`config.mk`:
```
export PLATFORM = asap7
export DESIGN_NAME = cfg_chain_loader
export DESIGN_NICKNAME = d
export VERILOG_FILES = /design/src/rtl/cfg_chain_loader.sv
export SDC_FILE = /design/constraint.sdc
export NUM_CORES = 1
export LEC_CHECK = 0
export BUFFER_PORTS_ARGS = -buffer_cell BUFx2_ASAP7_75t_R
export CAP_MARGIN = 0
export CORE_MARGIN = 2.5
export CORE_UTILIZATION = 60
export CORNER = WC
export DETAILED_ROUTE_END_ITERATION = 12
export HOLD_SLACK_MARGIN = 12.0
export PLACE_DENSITY = 0.83
export SYNTH_ARGS = -nofsm -noshare
export SYNTH_HDL_FRONTEND = slang
export SYNTH_SLANG_ARGS = --single-unit
export TNS_END_PERCENT = 30
```
`constraint.sdc`:
```
# times in ps, capacitances in fF
create_clock -name clk -period 1040 [get_ports clk]
set_clock_uncertainty 10 [all_clocks]
set_input_delay 312 -clock clk [delete_from_list [all_inputs] [get_ports clk]]
set_output_delay 312 -clock clk [all_outputs]
set_load 0.5 [all_outputs]
```
`src/rtl/cfg_chain_loader.sv`:
```
// cfg_chain_loader: accepts a configuration bitstream as parallel words over a
// valid/ready handshake, pulses a clear into the configuration chain, then
// serialises exactly CHAIN_LEN bits into the chain head, LSB of each word first.
//
// state | meaning
// ------+------------------------------------------------------------
// IDLE  | waiting for start; all outputs low
// CLEAR | config_reset held high for CLR_CYCLES cycles
// LOAD  | word_ready high; waiting for the next bitstream word
// SHIFT | one chain shift per cycle from the shift register LSB
// DONE  | one-cycle done pulse, then back to IDLE
module cfg_chain_loader #(
    parameter int WORD_W     = 32,
    parameter int CHAIN_LEN  = 40,
    parameter int CLR_CYCLES = 2
) (
    input  logic              clk,
    input  logic              reset,
    input  logic              start,
    input  logic              abort,
    input  logic              word_valid,
    input  logic [WORD_W-1:0] word_data,
    output logic              word_ready,
    output logic              config_out,
    output logic              config_clk_en,
    output logic              config_reset,
    output logic              busy,
    output logic              done
);

    localparam int CW   = $clog2(CHAIN_LEN + 1);
    localparam int CLRW = (CLR_CYCLES > 1) ? $clog2(CLR_CYCLES) : 1;

    typedef enum logic [2:0] {
        S_IDLE  = 3'd0,
        S_CLEAR = 3'd1,
        S_LOAD  = 3'd2,
        S_SHIFT = 3'd3,
        S_DONE  = 3'd4
    } state_t;

    state_t            state_q, state_d;
    logic [CLRW-1:0]   clr_cnt_q, clr_cnt_d;
    logic [CW-1:0]     bits_left_q, bits_left_d;
    logic [CW-1:0]     word_bits_q, word_bits_d;
    logic [WORD_W-1:0] sreg_q, sreg_d;

    // State, counters and shift register; reset clears everything asynchronously.
    always_ff @(posedge clk or negedge reset) begin
        if (!reset) begin
            state_q     <= S_IDLE;
            clr_cnt_q   <= '0;
            bits_left_q <= '0;
            word_bits_q <= '0;
            sreg_q      <= '0;
        end else begin
            state_q     <= state_d;
            clr_cnt_q   <= clr_cnt_d;
            bits_left_q <= bits_left_d;
            word_bits_q <= word_bits_d;
            sreg_q      <= sreg_d;
        end
    end

    // Next-state, counter updates and Moore outputs; abort overrides everything.
    always_comb begin
        state_d       = state_q;
        clr_cnt_d     = clr_cnt_q;
        bits_left_d   = bits_left_q;
        word_bits_d   = word_bits_q;
        sreg_d        = sreg_q;
        word_ready    = 1'b0;
        config_out    = 1'b0;
        config_clk_en = 1'b0;
        config_reset  = 1'b0;
        done          = 1'b0;
        busy          = (state_q != S_IDLE);

        case (state_q)
            S_IDLE: begin
                if (start && !abort) begin
                    state_d   = S_CLEAR;
                    clr_cnt_d = CLRW'(CLR_CYCLES - 1);
                end
            end
            S_CLEAR: begin
                config_reset = 1'b1;
                if (clr_cnt_q == '0) begin
                    state_d     = S_LOAD;
                    bits_left_d = CW'(CHAIN_LEN);
                end else begin
                    clr_cnt_d = clr_cnt_q - CLRW'(1);
                end
            end
            S_LOAD: begin
                word_ready = 1'b1;
                if (word_valid) begin
                    sreg_d      = word_data;
                    // The last word may be partial; only the remaining bits get shifted.
                    word_bits_d = (int'(bits_left_q) > WORD_W) ? CW'(WORD_W) : bits_left_q;
                    state_d     = S_SHIFT;
                end
            end
            S_SHIFT: begin
                config_clk_en = 1'b1;
                config_out    = sreg_q[0];
                sreg_d        = sreg_q >> 1;
                if (word_bits_q != '0) begin
                    word_bits_d = word_bits_q - CW'(1);
                end
                if (bits_left_q != '0) begin
                    bits_left_d = bits_left_q - CW'(1);
                end
                if (bits_left_q <= CW'(1)) begin
                    state_d = S_DONE;
                end else if (word_bits_q == CW'(1)) begin
                    state_d = S_LOAD;
                end
            end
            S_DONE: begin
                done    = 1'b1;
                state_d = S_IDLE;
            end
            default: begin
                state_d = S_IDLE;
            end
        endcase

        if (abort && (state_q != S_IDLE)) begin
            state_d = S_IDLE;
        end
    end

endmodule

```
# ---- Word-level counts from Yosys, hierarchy flattened
# Index checks and enable logic that the tools add are counted.
dict set report word_totals {
  reg_bits 48
}
dict set report classes {
  addsub 3
  n_reduce_logical 15
  n_lt_le_gt_ge 2
  muxes 24
  eq_ne 14
}
# op n
set op_table {}
lappend op_table {{$pmux 32 s2} 1}
lappend op_table {{$mux 32} 1}
lappend op_table {{$mux 6} 5}
lappend op_table {{$pmux 6 s2} 2}
lappend op_table {{$mux 3} 6}
lappend op_table {{$pmux 3 s4} 1}
lappend op_table {{$reduce_bool 6->1} 2}
lappend op_table {{$sub 6x1->6 const B} 2}
lappend op_table {{$ne 2x2->1 const B} 5}
lappend op_table {{$ne 3x3->1 const B} 3}
lappend op_table {{$mux 1} 7}
lappend op_table {{$eq 3x2->1 const B} 2}
lappend op_table {{$eq 6x1->1 const B} 1}
lappend op_table {{$gt 6x6->1 const B} 1}
lappend op_table {{$le 6x1->1 const B} 1}
lappend op_table {{$reduce_and 3->1} 2}
lappend op_table {{$reduce_bool 2->1} 3}
lappend op_table {{$ne 4x4->1 const B} 1}
lappend op_table {{$reduce_and 2->1} 2}
lappend op_table {{$reduce_and 4->1} 1}
lappend op_table {{$eq 3x1->1 const B} 1}
lappend op_table {{$eq 3x3->1 const B} 1}
lappend op_table {{$logic_not 3->1} 1}
lappend op_table {{$reduce_bool 3->1} 1}
lappend op_table {{other kinds (4)} 5}

# ---- Logic depth before layout (Yosys ltp)
dict set report depth {
  depth_word 5
  depth_mapped 8
}

# ---- Worst setup path before layout
# Ideal clock, no wire load.
dict set report synth_timing {
  kind {flip-flop to output port}
  start {register state_q[0]}
  end {output config_out}
  setup_slack_ps 424.1
  path_stages_with_launch 6
  required_time_ps 718.0
  arrival_time_ps 293.9
  path_buffers 3
  cell_sequence {DFFASRHQNx1 -> BUFx4f -> OR3x2 -> BUFx3 -> BUFx3 -> NOR2x1}
}
dict set report synth_via {
  elab_chain_cells 2
}
# item line_no
set synth_rtl {}
lappend synth_rtl {{start, declared} 42} ;# state_t state_q, state_d;
lappend synth_rtl {{start signal, assigned} 57} ;# state_q <= state_d;
lappend synth_rtl {{$eq 3x2->1} 79} ;# case (state_q)
lappend synth_rtl {{$mux 1} 79}
lappend synth_rtl {{end, declared} 24} ;# output logic config_out,
# No other way between the ends.

# ---- Final worst setup path
dict set report layout_timing {
  start {register state_q[2]}
  end {output config_clk_en}
}
dict set report layout_via {
  elab_chain_cells 2
}
# item line_no
set layout_rtl {}
lappend layout_rtl {{$eq 3x2->1} 79}
lappend layout_rtl {{$mux 1} 79}
lappend layout_rtl {{end, declared} 25} ;# output logic config_clk_en,
# No other way between the ends.

==> flow_summary_export.csv <==
group,metric,value,unit
critical_path,critPathTopFamily,"buffers and inverters",
sta,relSlewSlack,16.8,%
pwr,sw_frac_of_total,37.7,%
sta,drv_slew,0,
placed_design,hpwl,544,microns
logic_synthesis,synth_compound_area_share,28.7,%
sta,fin_tns_setup,0,ps
floorplan,rows,29,
route,vias,2766,
critical_path,path_common_cell,"INVx2",
clocking,cts_buffers,5,
critical_path,r2r-end,"state_q[0]$_DFFE_PN0P_",
final_layout,nets,379,
logic_synthesis,syn-cell-area,39.1,sq um
sta,hold_slack,69.7,ps
logic_synthesis,synth_seq_cells,48,
placed_design,place_inst,393,
placed_design,place.gp.congestion,0.531,
final_layout,area_growth_syn_to_layout,15.1,%
critical_path,cp.required,718,ps
pwr,power_density,4120,nW/um^2
clocking,clock_sinks,48,
route,drt-total-wl,733,microns
pwr,pwr-share-clk,10.9,%
logic_synthesis,synth_warnings,1,
logic_synthesis,synthArstFlopShare,100,%
final_layout,final_common_cell,"BUFx2",
critical_path,r2r_start,"state_q[2]$_DFFE_PN0P_",
logic_synthesis,synth.avg_cell_area,0.148,sq um
placed_design,io_buffers,42,
pwr,p_comb_share,42.1,%
route,route.m4.wl,66,microns
final_layout,final_area,45.0,sq um
logic_synthesis,synth_cell_type_count,29,
clocking,htreeDepth,2,
floorplan,fp.dieArea,171,sq um
global_route,grt_pass1_vias,2480,
run_status,status,"completed",
sta,finalCritPeriodShare,80.0,%
critical_path,crit_chain,"INVx2 -> OR3x2 -> INVx2 -> BUFx2",
sta,final-setup-viol-count,0,
pwr,power.internal,0.115,mW
final_layout,stdcell_count,400,
logic_synthesis,synthCells,264,
global_route,grt_use_total,5.20,%
critical_path,r2r_cells,6,
final_layout,final_cell_mix,"50 x BUFx2, 48 x DFFASRHQNx1, 48 x TIEHIx1",
sta,fmax,1200,MHz
final_layout,drive_gt1_share,31.3,%
final_layout,utilization,71.9,%
route,drt_iter0_markers,58,
floorplan,core,62.6,sq um
logic_synthesis,synthAdderAreaFrac,0,%
global_route,grt_max_degree,45,
floorplan,fp.dieH,13.1,microns
clocking,cts-root-buf,"BUFx2",
sta,finalHoldViolCount,0,
clocking,clk_latency,81,ps
clocking,cts_tree,"done",
route,firstDrtPassIters,3,
route,route.detailed.drc,0,
floorplan,die_x,13.1,microns
sta,tightestPinTransition,266,ps
clocking,clk_path_buf_depth,2,
pwr,peakVddDrop,1090,uV
global_route,grt_overflow,0,
global_route,grt_pass1_wl,1.19,mm
sta,rsz0062_at_grt,"false",
final_layout,antenna_cells,0,
route,wl_m3,371,microns
route,wirelength_m2,258,microns
flow_run,maxCapViolations,0,
floorplan,start_util,62.5,%
clocking,cts.clk_slew.worst_paths,62,ps
worst_hold_path,hold_depth,1,
critical_path,cp_num_buf_inv,3,
critical_path,slowest_delay,140,ps
critical_path,critical_path_class,"register to primary output",
final_layout,multi_input_area,18.2,sq um
logic_synthesis,synth_simple_gate_area_share,17.4,%
critical_path,cpMaxStageDelayCell,"DFFASRHQNx1",
final_layout,fill_cells,356,
critical_path,crit_path_start_kind,"register",
route,ant_nets,0,
critical_path,crit_path_end_kind,"primary output",
clocking,cts_setup_buffers,0,
worst_hold_path,hp-start,"sreg_q[15]$_DFFE_PN0P_",
sta,finalCriticalPeriod,832,ps
route,vias_per_cell,6.92,
pwr,power.leakage,405,nW
critical_path,cp.arrival,510,ps
critical_path,r2r_slack,410,ps
worst_hold_path,hold_end,"sreg_q[15]$_DFFE_PN0P_",
route,wl_per_cell,1.83,microns
logic_synthesis,synth_comb_area_leader,"compound AO/OA/AOI/OAI gates",
worst_hold_path,hold_class,"register to register",
clocking,hold_buffers,0,
logic_synthesis,synth_xor_area_share,0.410,%
pwr,switchingPower,0.0699,mW
logic_synthesis,seq_area_frac_synth,46.5,%
critical_path,crit_fanout,34,
clocking,ctsResizeCount,0,
placed_design,postPlaceCellArea,44.4,sq um
logic_synthesis,synth_ff_type,"DFFASRHQNx1",
floorplan,ioPinCount,43,
pwr,p_seq_share,47.0,%
final_layout,regArea,18.2,sq um
worst register-to-register path, stage delays in order (launching register included):
cell and delay, ps:
DFFASRHQNx1 140, INVx2 32, OR3x2 123, BUFx3 125
OR4x1 101, OA211x2 67, AO21x1 38
state kept, by name, summed over array words and instances, names as in the netlist:
signal / cells
sreg_q: 32
bits_left_q: 6
word_bits_q: 6
state_q: 3
clr_cnt_q: 1
cells in the mapped netlist, types with 4 or more instances:
library cell	n	share of area, %
AOI21x1	35	10
AO21x1	9	2.0
INVx1	16	1.8
AO32x1	4	1.2
AND3x1	17	3.8
OA21x2	4	1.0
OA211x2	36	11
BUFx3	9	2.0
DFFASRHQNx1	48	47
BUFx2	10	1.9
AND2x2	5	1.1
NAND2x1	40	8.9
OR3x1	5	1.1
how the worst max path moves through the flow:
stage / from / end / slack, ps / depth (start not counted)
after floorplan: state_q[0]$_DFFE_PN0P_ / config_out / 424 / 5
after global placement: state_q[2]$_DFFE_PN0P_ / config_clk_en / 313 / 4
after detailed placement: state_q[2]$_DFFE_PN0P_ / config_clk_en / 309 / 4
after CTS: state_q[2]$_DFFE_PN0P_ / config_clk_en / 208 / 4
after global routing: state_q[2]$_DFFE_PN0P_ / config_clk_en / 186 / 4
final: state_q[2]$_DFFE_PN0P_ / config_clk_en / 208 / 4
stage by stage:
stage	total power [mW]	worst slack, ps
after floorplan	0.157	424
after global placement	0.165	313
after detailed placement	0.167	309
after CTS	0.186	208
after global routing	0.193	186
final	0.186	208
layer usage:
layer	global-route usage [%]	vias up	share of wire (%)
M3	10.6	177	51
M6	0	0	0
M1	-	1034	-
M2	11.4	1522	35
M5	1.55	0	4.9
M7	0	-	0
M4	1.61	33	9.0
cell type report:
cell class	count	share of cell area, %
Tap cell	58	3.76
Inverter	19	1.94
Timing Repair Buffer	45	7.32
Sequential cell	48	40.4
Clock buffer	7	1.42
Tie cell	48	4.66
Multi-Input combinational cell	175	40.5
cell families after synthesis:
logic type      after synthesis
flops                        48
buf+inv                      40
simple gates                 77
other cells                   1
compound gates               97
xor+xnor                      1
power groups by stage:
stage / sequential, mW / combinational (mW) / clock (mW)
after CTS: 0.0873 / 0.0782 / 0.0202
after global placement: 0.0880 / 0.0768 / 0
final: 0.0873 / 0.0782 / 0.0202
after global routing: 0.0888 / 0.0825 / 0.0216
after detailed placement: 0.0886 / 0.0780 / 0
after floorplan: 0.0846 / 0.0728 / 0
Note: power is estimated with default switching activity, not from simulation.
